$ cat config.mk
export PLATFORM = ihp-sg13g2
export DESIGN_NAME = adc_capture_ctrl
export DESIGN_NICKNAME = d
export VERILOG_FILES = /design/src/rtl/adc_capture_ctrl_pkg.sv /design/src/rtl/adc_level_trig.sv /design/src/rtl/adc_capture_ctrl.sv
export SDC_FILE = /design/constraint.sdc
export NUM_CORES = 1
export LEC_CHECK = 0
export ABC_CLOCK_PERIOD_IN_PS = 2300
export CORE_ASPECT_RATIO = 1.5
export CORE_MARGIN = 30
export CORE_UTILIZATION = 45
export DETAILED_ROUTE_END_ITERATION = 16
export DONT_BUFFER_PORTS = 1
export GPL_TIMING_DRIVEN = 0
export SLEW_MARGIN = 40
export SYNTH_ARGS = -nofsm -noshare
export SYNTH_HDL_FRONTEND = slang
export SYNTH_HIERARCHICAL = 1
export SYNTH_SLANG_ARGS = --single-unit
$ cat constraint.sdc
create_clock -name clk -period 2.3 [get_ports clk]
set_input_delay 0.115 -clock clk [delete_from_list [all_inputs] [get_ports clk]]
set_output_delay 0.115 -clock clk [all_outputs]
set_load 0.02 [all_outputs]
$ cat src/rtl/adc_capture_ctrl_pkg.sv
// Shared definitions for the ADC capture sequencer: state encoding (kept
// stable because host-side wire decode reads the raw 2-bit value) and the
// default code / length widths.
package adc_capture_ctrl_pkg;

  localparam int DEF_PRECISION = 10;
  localparam int DEF_LEN_W     = 12;

  typedef enum logic [1:0] {
    ST_IDLE    = 2'd0,
    ST_ARMED   = 2'd1,
    ST_CAPTURE = 2'd2,
    ST_DONE    = 2'd3
  } cap_state_e;

endpackage

$ cat src/rtl/adc_level_trig.sv
// Rising-crossing level trigger for the ADC capture sequencer.
// Compiled only when ADC_CAP_LEVEL_TRIG_EN is defined; hit is asserted when
// the previous code was below the threshold and the current one is at or
// above it. The first enabled cycle never hits because prev_code still holds
// a sample taken before the sequencer was armed.
`ifdef ADC_CAP_LEVEL_TRIG_EN
module adc_level_trig #(
  parameter int PRECISION = 10
) (
  input  logic                 clk,
  input  logic                 rst_n,
  input  logic                 enable,
  input  logic [PRECISION-1:0] code,
  input  logic [PRECISION-1:0] level,
  output logic                 hit
);

  logic [PRECISION-1:0] prev_code;
  logic                 prev_valid;

  // Remember last code and whether it was taken while enabled.
  always_ff @(posedge clk or negedge rst_n) begin
    if (!rst_n) begin
      prev_code  <= '0;
      prev_valid <= 1'b0;
    end else begin
      prev_code  <= code;
      prev_valid <= enable;
    end
  end

  assign hit = enable && prev_valid && (prev_code < level) && (code >= level);

endmodule
`endif

$ cat src/rtl/adc_capture_ctrl.sv
// ADC capture sequencer: arm -> trigger -> burst of capture_len codes into
// the FIFO -> park in DONE. capture_len = 0 free-runs until abort/fifo_full.
// Optional feature macro: ADC_CAP_LEVEL_TRIG_EN adds a rising-crossing level
// trigger (adc_level_trig) OR'd with sw_trig; without it trig_level is unused.
module adc_capture_ctrl
  import adc_capture_ctrl_pkg::*;
#(
  parameter int PRECISION = DEF_PRECISION,
  parameter int LEN_W     = DEF_LEN_W
) (
  input  logic                 clk,
  input  logic                 rst_n,
  input  logic                 arm,
  input  logic                 sw_trig,
  input  logic                 abort,
  input  logic [LEN_W-1:0]     capture_len,
  input  logic [PRECISION-1:0] trig_level,
  input  logic [PRECISION-1:0] adc_code_in,
  input  logic                 fifo_full,
  output logic [PRECISION-1:0] fifo_din,
  output logic                 fifo_wr_en,
  output logic                 busy,
  output logic                 done,
  output logic                 overflow,
  output logic [LEN_W-1:0]     sample_count
);

  localparam logic [LEN_W-1:0] COUNT_MAX = '1;

  cap_state_e       state;
  logic [LEN_W-1:0] len_q;
  logic             wr_q;
  logic             trigger;
  logic [LEN_W-1:0] count_next;
  logic             last_write;

`ifdef ADC_CAP_LEVEL_TRIG_EN
  logic armed;
  logic level_hit;

  assign armed = (state == ST_ARMED);

  adc_level_trig #(
    .PRECISION (PRECISION)
  ) u_level_trig (
    .clk    (clk),
    .rst_n  (rst_n),
    .enable (armed),
    .code   (adc_code_in),
    .level  (trig_level),
    .hit    (level_hit)
  );

  assign trigger = sw_trig | level_hit;
`else
  logic unused_trig_level;

  assign unused_trig_level = ^trig_level;
  assign trigger           = sw_trig;
`endif

  // The write strobe is gated combinationally so a full FIFO never sees a write.
  assign fifo_wr_en = wr_q & ~fifo_full;

  // Saturating next count and end-of-burst detect for the current write.
  // NOTE: every always_comb output gets a default first so no path can infer a latch.
  always_comb begin
    count_next = sample_count;
    if (sample_count != COUNT_MAX) begin
      count_next = sample_count + 1'b1;
    end
    last_write = (len_q != '0) && (count_next == len_q);
  end

  // One register stage between the ADC and the FIFO data port.
  // NOTE: sequential state uses non-blocking assignments so every flop samples pre-edge values.
  always_ff @(posedge clk or negedge rst_n) begin
    if (!rst_n) begin
      fifo_din <= '0;
    end else begin
      fifo_din <= adc_code_in;
    end
  end

  // Sequencer FSM with registered status outputs; abort beats arm beats trigger.
  always_ff @(posedge clk or negedge rst_n) begin
    if (!rst_n) begin
      state        <= ST_IDLE;
      len_q        <= '0;
      wr_q         <= 1'b0;
      busy         <= 1'b0;
      done         <= 1'b0;
      overflow     <= 1'b0;
      sample_count <= '0;
    end else if (abort) begin
      // sample_count and overflow are kept so the host can read back the burst.
      state <= ST_IDLE;
      wr_q  <= 1'b0;
      busy  <= 1'b0;
      done  <= 1'b0;
    end else begin
      case (state)
        ST_IDLE, ST_DONE: begin
          if (arm) begin
            state        <= ST_ARMED;
            len_q        <= capture_len;
            sample_count <= '0;
            overflow     <= 1'b0;
            busy         <= 1'b1;
            done         <= 1'b0;
          end
        end
        ST_ARMED: begin
          if (trigger) begin
            state <= ST_CAPTURE;
            wr_q  <= 1'b1;
          end
        end
        ST_CAPTURE: begin
          if (wr_q) begin
            if (fifo_full) begin
              overflow <= 1'b1;
              wr_q     <= 1'b0;
              state    <= ST_DONE;
              busy     <= 1'b0;
              done     <= 1'b1;
            end else begin
              sample_count <= count_next;
              if (last_write) begin
                wr_q  <= 1'b0;
                state <= ST_DONE;
                busy  <= 1'b0;
                done  <= 1'b1;
              end
            end
          end
        end
        default: begin
          state <= ST_IDLE;
          wr_q  <= 1'b0;
          busy  <= 1'b0;
          done  <= 1'b0;
        end
      endcase
    end
  end

endmodule
==> impl_metrics.sql, run 1 <==
INSERT INTO impl_metrics (metric_group, metric, value, unit) VALUES
('status', 'status', 'finished, violations left', ''),
('status', 'failed_checks', 'hold timing, fanout limit', ''),
('routing', 'highest_signal_layer', 'Metal4', ''),
('grt', 'grt_remaining_overflow', '0', ''),
('cts', 'tritoncts', 'done', ''),
('cts', 'clkSinkCount', '40', ''),
('final_layout', 'drive_above_1_share', '0.06228', ''),
('timing', 'final-max-slew-violation-count', '0', ''),
('critical_path', 'cp-start-kind', 'flop', ''),
('hold_path', 'hold_class', 'input pin to asynchronous set/reset pin', ''),
('synth', 'synth-xor-area-share', '0.03225', ''),
('timing', 'fanout_violations', '1', ''),
('place', 'dpl.cell_count', '257', ''),
('final_layout', 'final_cell_count_without_fillers', '289', ''),
('synth', 'netlist_area', '4052', 'um^2'),
('routing', 'post-route-drc-count', '0', ''),
('synth', 'yosysUniqueCellTypes', '30', ''),
('critical_path', 'timing.critical_path.to_type', 'flop', ''),
('floorplanning', 'nWellTaps', '0', ''),
('floorplanning', 'die_height', '176.2', 'um'),
('timing', 'setup_total_negative_slack', '0', 'ns'),
('pwr', 'power-per-cell-area', '343.7', 'nW/um^2'),
('synth', 'synth.avg_cell_area', '16.34', 'um^2'),
('synth', 'yosys-mux-area-fraction', '0.06270', ''),
('synth', 'largest_family_of_logic_cells_by_synthesized_area', 'simple AND/OR/NAND/NOR gates', ''),
('timing', 'timing.max_slew.rel_slack', '0.7318', ''),
('flow_run', 'timing.max_cap.violations', '0', ''),
('routing', 'drt_iter0_drc', '78', ''),
('routing', 'ant_nets', '0', ''),
('critical_path', 'criticalPathCategory', 'flop to flop', ''),
('grt', 'largest_net_degree_at_the_start_of_global_routing', '41', ''),
('floorplanning', 'row_count', '30', ''),
('routing', 'route.final.wire_length', '8546', 'um'),
('timing', 'timing_worst_slew_pin_value', '0.6726', 'ns'),
('floorplanning', 'ios', '64', ''),
('routing', 'detailroute.via_count', '1814', ''),
('grt', 'grt_pass1_vias', '1766', ''),
('timing', 'whs', '-0.006640', 'ns'),
('grt', 'grt_pass1_wl', '12490', 'um'),
('cts', 'maximum_clock_path_buffer_count', '2', ''),
('final_layout', 'layout.nets', '329', ''),
('pwr', 'total_leakage_power', '280.8', 'nW'),
('place', 'io_buffers', '0', ''),
('floorplanning', 'initial_standard_cell_utilization_of_the_core', '0.4652', ''),
('timing', 'timing_hold_violations_final', '20', ''),
('timing', 'clock_skew', '0.007251', 'ns'),
('timing', 'rsz0062_at_grt', 'no', ''),
('routing', 'number_of_detailed_route_iterations_in_the_first_pass', '6', ''),
('timing', 'finalSetupViolations', '0', ''),
('floorplanning', 'dieArea', '24220', 'um^2'),
('place', 'gp_routability_congestion', '0.5154', ''),
('grt', 'grt_antenna_before_repair', '0', ''),
('timing', 'layout_min_cycle_time', '2.089', 'ns'),
('cts', 'clk_pin_slew_worst_paths', '0.04', 'ns'),
('critical_path', 'cp_cell_sequence', 'buf_8 > buf_1 > nand3_1 > nor4_2 > nand3_1 > o21ai_1 > nand4_1 > nor4_1 > o21ai_1', ''),
('final_layout', 'layout_common_cells', 'sg13g2_dfrbpq_1 (40), sg13g2_o21ai_1 (31), sg13g2_dlygate4sd3_1 (23)', ''),
('final_layout', 'antennaDiodeCount', '0', ''),
('timing', 'fmax', '478.8', 'MHz'),
('floorplanning', 'floorplan.core_area', '8709', 'um^2'),
('grt', 'groute.usage.overall', '0.04764', ''),
('synth', 'synthesis.nets', '286', ''),
('floorplanning', 'die_width', '137.5', 'um'),
('routing', 'avgRoutedWirePerCell', '29.57', 'um'),
('pwr', 'irDropWorstVdd', '0.001710', 'V'),
('synth', 'syn_warnings', '3', ''),
('routing', 'metal3_length', '3306', 'um'),
('critical_path', 'worst-path-max-fanout', '8', ''),
('routing', 'wirelength_metal2', '5049', 'um'),
('cts', 'ctsHtreeMaxLevel', '3', ''),
('synth', 'synth_compound_area_frac', '0.1482', ''),
('synth', 'synth_simple_gate_area_frac', '0.2257', '');
## worst paths after layout
kind | startpoint | end | slack (ns) | cells past startpoint
worst max-delay path | sample_count[5]$_DFFE_PN0P_ | wr_q$_DFFE_PN0P_ | 0.21 | 9
worst min register to register | len_q[6]$_DFFE_PN0P_ | len_q[6]$_DFFE_PN0P_ | 0.34 | 1
max in group asynchronous | rst_n | fifo_din[6]$_DFF_PN0_ | 1.59 | 1
worst min-delay path | rst_n | wr_q$_DFFE_PN0P_ | -0.007 | 0
min in group clk | capture_len[0] | len_q[0]$_DFFE_PN0P_ | 0.03 | 1
worst max register to register | sample_count[5]$_DFFE_PN0P_ | wr_q$_DFFE_PN0P_ | 0.21 | 9
## stage by stage
step / power [mW] / setup WS [ns] / util / instance area [um^2] / hold WS, ns
final: 1.589 / 0.2113 / 0.5308 / 4623 / -0.006640
after global routing: 1.656 / 0.02742 / 0.5308 / 4623 / 0.002506
after CTS: 1.586 / 0.1709 / 0.5121 / 4460 / 0.001467
after detailed placement: 1.284 / 0.1813 / 0.4727 / 4117 / 0.1476
after global placement: 1.279 / 0.3498 / 0.4652 / 4052 / 0.1476
after floorplan: 1.236 / 0.7548 / - / 4052 / 0.1472
## routing by layer
layer,track usage,up-vias
Metal1,-,983
Metal2,0.1346,800
Metal3,0.06472,31
Metal4,0,0
Metal5,0,-
## logic make-up after synthesis
kind of cell / Yosys count
AND/OR/NAND/NOR: 98
XOR/XNOR: 9
buffers and inverters: 25
flip-flops: 40
AO/OA/AOI/OAI: 62
multiplexers: 14
## timing repair
action                    4_1_cts  5_1_grt
hold buffers                   13       10
hold endpoints to repair       13       22
setup buffers                   0        0
resized for setup               0        0
## state kept, by name, indices dropped and copies added, names as in the netlist
| name | count |
|---|---|
| wr_q | 1 |
| done | 1 |
| sample_count | 12 |
| busy | 1 |
| overflow | 1 |
| len_q | 12 |
| state | 2 |
| fifo_din | 10 |
## synthesized netlist by cell type
library cell	count	area share
sg13g2_a21o_1	3	0.0094
sg13g2_a21oi_1	17	0.038
sg13g2_a221oi_1	2	0.0072
sg13g2_a22oi_1	9	0.024
sg13g2_and2_1	10	0.022
sg13g2_and3_1	2	0.0063
sg13g2_and4_1	3	0.011
sg13g2_buf_1	5	0.0090
sg13g2_buf_2	3	0.0067
sg13g2_buf_4	2	0.0072
sg13g2_buf_8	1	0.0058
sg13g2_dfrbpq_1	40	0.48
sg13g2_inv_1	14	0.019
sg13g2_mux2_1	14	0.063
sg13g2_nand2_1	22	0.039
sg13g2_nand2b_1	10	0.022
sg13g2_nand3_1	8	0.018
sg13g2_nand3b_1	2	0.0063
sg13g2_nand4_1	3	0.0081
sg13g2_nor2_1	15	0.027
sg13g2_nor2b_1	8	0.018
sg13g2_nor3_2	1	0.0040
sg13g2_nor4_1	5	0.013
sg13g2_nor4_2	2	0.011
sg13g2_o21ai_1	31	0.069
sg13g2_or2_1	4	0.0090
sg13g2_or3_1	1	0.0031
sg13g2_or4_1	2	0.0072
sg13g2_xnor2_1	7	0.025
sg13g2_xor2_1	2	0.0072
## area by class of cell
| cell class | instances | area (um^2) | area share |
|---|---|---|---|
| Inverter | 14 | 76.20 | 0.01648 |
| Clock buffer | 9 | 130.6 | 0.02826 |
| Sequential cell | 40 | 1960 | 0.4239 |
| Multi-Input combinational cell | 183 | 1900 | 0.4109 |
| Timing Repair Buffer | 32 | 440.9 | 0.09537 |
| Buffer | 11 | 116.1 | 0.02512 |
## where the power goes
group | internal [mW] | total, mW | switching, mW
clock | 0.143 | 0.290 | 0.147
combinational | 0.123 | 0.208 | 0.0841
sequential | 1.03 | 1.09 | 0.0611
total | 1.30 | 1.59 | 0.292
## critical path: cells and delay by family (launching register included)
| kind | cells | cell delay [ns] |
|---|---|---|
| buffers and inverters | 2 | 0.26 |
| AND/OR/NAND/NOR | 5 | 1.28 |
| AO/OA/AOI/OAI | 2 | 0.17 |
| flip-flops | 1 | 0.27 |
Note: power is estimated with default switching activity, not from simulation.
==> inputs of run 2 (changes only) <==
--- a/config.mk
+++ b/config.mk
@@ -8,12 +8,15 @@
 export ABC_CLOCK_PERIOD_IN_PS = 2300
 export CORE_ASPECT_RATIO = 1.5
 export CORE_MARGIN = 30
-export CORE_UTILIZATION = 45
+export CORE_UTILIZATION = 60
 export DETAILED_ROUTE_END_ITERATION = 16
 export DONT_BUFFER_PORTS = 1
 export GPL_TIMING_DRIVEN = 0
+export PLACE_DENSITY = 0.79
+export REMOVE_ABC_BUFFERS = 1
 export SLEW_MARGIN = 40
 export SYNTH_ARGS = -nofsm -noshare
 export SYNTH_HDL_FRONTEND = slang
 export SYNTH_HIERARCHICAL = 1
 export SYNTH_SLANG_ARGS = --single-unit
+export TNS_END_PERCENT = 30
==> impl_metrics.sql, run 2 (synthesized netlist as in run 1, its figures left out) <==
INSERT INTO impl_metrics (metric_group, metric, value, unit) VALUES
('routing', 'avgRoutedWirePerCell', '31.19', 'um'),
('floorplanning', 'die_width', '127.1', 'um'),
('final_layout', 'flow.area_growth_from_synthesis', '14.96', '%'),
('routing', 'post-route-drc-count', '0', ''),
('final_layout', 'layout.cells.most_common', 'sg13g2_dfrbpq_1', ''),
('hold_path', 'hold_class', 'input pin to flop', ''),
('cts', 'cts.repair.resized', '0', ''),
('pwr', 'irDropWorstVdd', '0.002024', 'V'),
('timing', 'clock_skew', '0.003695', 'ns'),
('place', 'io_buffers', '0', ''),
('timing', 'timing_hold_violations_final', '0', ''),
('routing', 'detailroute.via_count', '1974', ''),
('routing', 'route.final.wire_length', '9075', 'um'),
('timing', 'setup_total_negative_slack', '0', 'ns'),
('final_layout', 'layout_common_cells', 'sg13g2_dfrbpq_1 (40), sg13g2_o21ai_1 (31), sg13g2_dlygate4sd3_1 (29)', ''),
('cts', 'cts_buffers', '9', ''),
('critical_path', 'criticalPathCategory', 'flop to flop', ''),
('critical_path', 'cp-start-kind', 'flop', ''),
('routing', 'drt_iter0_drc', '194', ''),
('routing', 'ant_nets', '0', ''),
('floorplanning', 'dieArea', '20420', 'um^2'),
('timing', 'finalSetupViolations', '0', ''),
('critical_path', 'critical_path_required', '2.40', 'ns'),
('place', 'dp.final_hpwl', '6325', 'um'),
('cts', 'clkSinkCount', '40', ''),
('pwr', 'power.share.combinational', '0.134', ''),
('pwr', 'seqPwrFrac', '0.683', ''),
('pwr', 'p_clk_frac', '0.183', ''),
('critical_path', 'timing.critical_path.to_type', 'flop', ''),
('cts', 'clk_pin_slew_worst_paths', '0.04', 'ns'),
('timing', 'timing_worst_slew_pin_value', '0.4154', 'ns'),
('final_layout', 'layout.area.seq', '1960', 'um^2'),
('grt', 'grt_pass1_vias', '1834', ''),
('critical_path', 'critical_path_buf_inv_count', '1', ''),
('final_layout', 'layout_top_registers', 'len_q (12), sample_count (12), fifo_din (10)', ''),
('floorplanning', 'initial_standard_cell_utilization_of_the_core', '0.6179', ''),
('grt', 'grt_remaining_overflow', '0', ''),
('final_layout', 'layout.nets', '331', ''),
('floorplanning', 'ios', '64', ''),
('timing', 'fmax', '487.2', 'MHz'),
('pwr', 'p_sw_frac', '0.1894', ''),
('cts', 'clkLatencyLatePin', '0.23', 'ns'),
('critical_path', 'cpPeakStageDelay', '0.40', 'ns'),
('critical_path', 'cpLargestDelayFamily', 'simple AND/OR/NAND/NOR gates', ''),
('timing', 'whs', '0.02342', 'ns'),
('timing', 'timing.max_slew.rel_slack', '0.8343', ''),
('final_layout', 'antennaDiodeCount', '0', ''),
('pwr', 'power', '1.603', 'mW'),
('place', 'gp_routability_congestion', '0.4961', ''),
('floorplanning', 'nWellTaps', '0', ''),
('timing', 'final-max-slew-violation-count', '0', ''),
('cts', 'ctsHtreeMaxLevel', '3', ''),
('status', 'status', 'finished clean', ''),
('grt', 'groute.usage.overall', '0.06259', ''),
('pwr', 'total_leakage_power', '147.0', 'nW'),
('critical_path', 'cp_data_arrival_time', '2.16', 'ns'),
('grt', 'largest_net_degree_at_the_start_of_global_routing', '18', ''),
('pwr', 'internal_power', '1.299', 'mW'),
('floorplanning', 'die_height', '160.6', 'um'),
('final_layout', 'multi_input_comb_area', '1900', 'um^2'),
('cts', 'maximum_clock_path_buffer_count', '2', ''),
('critical_path', 'critical_path.slowest_cell', 'sg13g2_nor4_2', ''),
('pwr', 'power.net_switching', '303.5', 'uW'),
('critical_path', 'worst-path-max-fanout', '8', ''),
('floorplanning', 'floorplan.core_area', '6557', 'um^2'),
('timing', 'layout_min_cycle_time', '2.052', 'ns'),
('grt', 'grt_antenna_before_repair', '0', ''),
('cts', 'tritoncts', 'done', ''),
('cts', 'clock-root-buffer', 'sg13g2_buf_4', ''),
('final_layout', 'drive_above_1_share', '0.04467', ''),
('floorplanning', 'row_count', '26', ''),
('timing', 'fanout_violations', '0', ''),
('timing', 'final.period_utilization', '0.8924', ''),
('timing', 'rsz0062_at_grt', 'no', ''),
('pwr', 'power-per-cell-area', '344.1', 'nW/um^2'),
('critical_path', 'cp_cell_sequence', 'buf_1 > nand3_1 > nor4_2 > and3_1 > or4_1 > o21ai_1 > nor4_1 > o21ai_1', ''),
('final_layout', 'fillCellCount', '310', ''),
('grt', 'grt_pass1_wl', '13450', 'um'),
('routing', 'mean_number_of_vias_per_cell', '6.784', ''),
('critical_path', 'crit_path_frequent_cell', 'sg13g2_o21ai_1', ''),
('routing', 'number_of_detailed_route_iterations_in_the_first_pass', '4', ''),
('flow_run', 'timing.max_cap.violations', '0', '');
==> run 2: layout make-up <==
class | instances | share of cell area
clock buffers | 9 | 0.02805
inverters | 14 | 0.01636
multi-input cells | 183 | 0.4079
flip-flops and latches | 40 | 0.4207
repair buffers | 45 | 0.1270
==> run 2: routing by layer <==
layer	vias to the layer above	GRT usage	wire [um]
Metal1	987	-	-
Metal2	911	0.1724	4840
Metal3	76	0.08653	3717
Metal4	0	0.0004467	516
Metal5	-	0	0
==> run 2: final timing paths <==
path | startpoint | end | slack (ns) | depth (start not counted)
max in group asynchronous | rst_n | done$_DFFE_PN0P_ | 1.26 | 3
hold / removal | fifo_full | state[0]$_DFFE_PN0P_ | 0.02 | 2
min in group asynchronous | rst_n | sample_count[9]$_DFFE_PN0P_ | 0.42 | 1
setup reg to reg | sample_count[10]$_DFFE_PN0P_ | busy$_DFFE_PN0P_ | 0.25 | 8
hold reg to reg | len_q[11]$_DFFE_PN0P_ | len_q[11]$_DFFE_PN0P_ | 0.34 | 2
setup / recovery | sample_count[10]$_DFFE_PN0P_ | busy$_DFFE_PN0P_ | 0.25 | 8
==> run 2: repair_timing <==
| item | in CTS | in global routing |
|---|---|---|
| setup buffers | 0 | 3 |
| hold buffers | 21 | 8 |
| endpoints found under the setup margin | 0 | 2 |
| hold endpoints to repair | 26 | 8 |
==> run 2: per-stage QoR <==
| stage | instance area [um^2] | setup slack, ns | std cells | utilization |
|---|---|---|---|---|
| 2_1_floorplan | 3935 | 0.6320 | 237 | - |
| 3_3_place_gp | 3935 | 0.1315 | 237 | 0.6002 |
| 3_5_place_dp | 4008 | 0.1127 | 247 | 0.6112 |
| 4_1_cts | 4482 | 0.09641 | 277 | 0.6835 |
| 5_1_grt | 4658 | 0.06988 | 291 | 0.7103 |
| 6_report | 4658 | 0.2475 | 291 | 0.7103 |
==> run 2: power by group through the flow <==
stage          Combinational (mW)  Sequential [mW]  Clock, mW
5_1_grt                     0.237             1.10      0.329
6_report                    0.215             1.09      0.293
3_5_place_dp                0.171             1.11          0
3_3_place_gp                0.163             1.11          0
4_1_cts                     0.204             1.09      0.301
2_1_floorplan               0.145             1.09          0
==> inputs of run 3 (changes only) <==
--- a/config.mk
+++ b/config.mk
@@ -9,6 +9,7 @@
 export CORE_ASPECT_RATIO = 1.5
 export CORE_MARGIN = 30
 export CORE_UTILIZATION = 60
+export CTS_BUF_LIST = sg13g2_buf_16
 export DETAILED_ROUTE_END_ITERATION = 16
 export DONT_BUFFER_PORTS = 1
 export GPL_TIMING_DRIVEN = 0
==> impl_metrics.sql, run 3 (synthesized netlist as in run 1, its figures left out) <==
INSERT INTO impl_metrics (metric_group, metric, value, unit) VALUES
('cts', 'clkSinkCount', '40', ''),
('cts', 'tritoncts', 'done', ''),
('timing', 'timing_hold_violations_final', '0', ''),
('timing', 'timing.max_slew.rel_slack', '0.8350', ''),
('critical_path', 'worst_r2r_path_depth', '8', ''),
('pwr', 'power.net_switching', '356.6', 'uW'),
('final_layout', 'final_cell_count_without_fillers', '270', ''),
('grt', 'grt_pass1_wl', '13130', 'um'),
('final_layout', 'layout.nets', '310', ''),
('final_layout', 'antennaDiodeCount', '0', ''),
('timing', 'fanout_violations', '0', ''),
('timing', 'fmax', '487.5', 'MHz'),
('pwr', 'p_sw_frac', '0.1725', ''),
('pwr', 'power.share.combinational', '0.090', ''),
('critical_path', 'critical_path_required', '2.33', 'ns'),
('timing', 'finalSetupViolations', '0', ''),
('place', 'pre_cts_ws', '0.1127', 'ns'),
('timing', 'rsz0062_at_grt', 'no', ''),
('routing', 'route.final.wire_length', '8713', 'um'),
('routing', 'mean_number_of_vias_per_cell', '7.011', ''),
('place', 'dp.final_hpwl', '6325', 'um'),
('floorplanning', 'ios', '64', ''),
('routing', 'drt_iter0_drc', '206', ''),
('final_layout', 'layout_common_cells', 'sg13g2_dfrbpq_1 (40), sg13g2_o21ai_1 (31), sg13g2_nand2_1 (22)', ''),
('pwr', 'internal_power', '1.711', 'mW'),
('grt', 'largest_net_degree_at_the_start_of_global_routing', '41', ''),
('pwr', 'power-per-cell-area', '447.6', 'nW/um^2'),
('floorplanning', 'die_width', '127.1', 'um'),
('floorplanning', 'die_height', '160.6', 'um'),
('floorplanning', 'row_count', '26', ''),
('grt', 'grt_remaining_overflow', '0', ''),
('timing', 'final-max-slew-violation-count', '0', ''),
('critical_path', 'cp_data_arrival_time', '2.08', 'ns'),
('final_layout', 'layout.cells.most_common', 'sg13g2_dfrbpq_1', ''),
('cts', 'clock-root-buffer', 'sg13g2_buf_16', ''),
('place', 'io_buffers', '0', ''),
('timing', 'layout_min_cycle_time', '2.051', 'ns'),
('timing', 'clock_skew', '0.002376', 'ns'),
('final_layout', 'layout_top_registers', 'len_q (12), sample_count (12), fifo_din (10)', ''),
('cts', 'clkLatencyLatePin', '0.16', 'ns'),
('critical_path', 'timing.critical_path.to_type', 'flop', ''),
('final_layout', 'flow.area_growth_from_synthesis', '14.02', '%'),
('timing', 'final.period_utilization', '0.8918', ''),
('grt', 'groute.usage.overall', '0.06085', ''),
('hold_path', 'hold_class', 'input pin to asynchronous set/reset pin', ''),
('timing', 'timing_worst_slew_pin_value', '0.4138', 'ns'),
('timing', 'final_critical_path_setup_slack', '0.2488', 'ns'),
('flow_run', 'timing.max_cap.violations', '0', ''),
('pwr', 'total_leakage_power', '150.5', 'nW'),
('timing', 'whs', '0.05383', 'ns'),
('timing', 'setup_total_negative_slack', '0', 'ns'),
('cts', 'maximum_clock_path_buffer_count', '2', ''),
('critical_path', 'worst-path-max-fanout', '8', ''),
('pwr', 'irDropWorstVdd', '0.002487', 'V'),
('cts', 'cts_buffers', '9', ''),
('routing', 'detailroute.via_count', '1893', ''),
('floorplanning', 'nWellTaps', '0', ''),
('final_layout', 'drive_above_1_share', '0.04815', ''),
('floorplanning', 'floorplan.core_area', '6557', 'um^2'),
('routing', 'post-route-drc-count', '0', ''),
('place', 'dpl.cell_count', '247', ''),
('floorplanning', 'dieArea', '20420', 'um^2'),
('cts', 'ctsHtreeMaxLevel', '3', ''),
('cts', 'cts.repair.resized', '0', ''),
('pwr', 'p_clk_frac', '0.378', ''),
('routing', 'number_of_detailed_route_iterations_in_the_first_pass', '4', ''),
('critical_path', 'cp-start-kind', 'flop', ''),
('critical_path', 'criticalPathCategory', 'flop to flop', ''),
('place', 'gp_routability_congestion', '0.4961', ''),
('cts', 'clk_pin_slew_worst_paths', '0.02', 'ns'),
('grt', 'grt_pass1_vias', '1784', ''),
('grt', 'grt_antenna_before_repair', '0', ''),
('floorplanning', 'initial_standard_cell_utilization_of_the_core', '0.6179', ''),
('routing', 'ant_nets', '0', ''),
('status', 'status', 'finished clean', ''),
('routing', 'avgRoutedWirePerCell', '32.27', 'um'),
('pwr', 'seqPwrFrac', '0.532', '');
## run 3: changes by cell type in the layout (fill, tap and decap cells not counted), sizes merged
cell,before,now
dlygate4sd3,29,11
buf,25,22
## run 3: timing repair
action / 4_1_cts / 5_1_grt
endpoints found under the setup margin: 0 / 2
setup buffers: 0 / 3
endpoints found under the hold margin: 11 / 0
hold buffers: 11 / 0
## run 3: power by group through the flow
stage               sequential (mW)  combinational, mW  clock (mW)
floorplan                      1.09              0.145           0
global placement               1.11              0.163           0
detailed placement             1.11              0.171           0
CTS                            1.10              0.185       0.791
global route                   1.11              0.205       0.819
finish                         1.10              0.186       0.782
## run 3: per-layer routing
layer | global-route usage | part of all wire | wire, um
Metal5 | 0 | 0.00034 | 3
Metal4 | 0 | 0.045 | 393
Metal3 | 0.08141 | 0.39 | 3404
Metal2 | 0.1715 | 0.56 | 4912
## run 3: final timing paths
path,from,slack (ns),to
worst max register to register,sample_count[10]$_DFFE_PN0P_,0.25,busy$_DFFE_PN0P_
min in group clk,capture_len[3],0.06,len_q[3]$_DFFE_PN0P_
worst max-delay path,sample_count[10]$_DFFE_PN0P_,0.25,busy$_DFFE_PN0P_
max in group asynchronous,rst_n,2.22,len_q[5]$_DFFE_PN0P_
worst min register to register,len_q[4]$_DFFE_PN0P_,0.34,len_q[4]$_DFFE_PN0P_
worst min-delay path,rst_n,0.05,len_q[2]$_DFFE_PN0P_
## run 3: layout make-up
type	count	area [um^2]
clock buffer	9	408.2
fill	312	1938
inverter	14	76.20
multi-input combinational	183	1900
sequential	40	1960
timing repair buffer	24	275.8
## run 3: through the flow
stage	cell area [um^2]	power [mW]	utilization
floorplan	3935	1.232	-
global placement	3935	1.270	0.6002
detailed placement	4008	1.277	0.6112
CTS	4596	2.076	0.7009
global route	4619	2.132	0.7045
finish	4619	2.067	0.7045
## run 3: critical path: stages, from the launching register on
cell	delay, ns
sg13g2_dfrbpq_1	0.25
sg13g2_buf_1	0.20
sg13g2_nand3_1	0.29
sg13g2_nor4_2	0.40
sg13g2_and3_1	0.21
sg13g2_or4_1	0.08
sg13g2_o21ai_1	0.09
sg13g2_nor4_1	0.29
sg13g2_o21ai_1	0.11
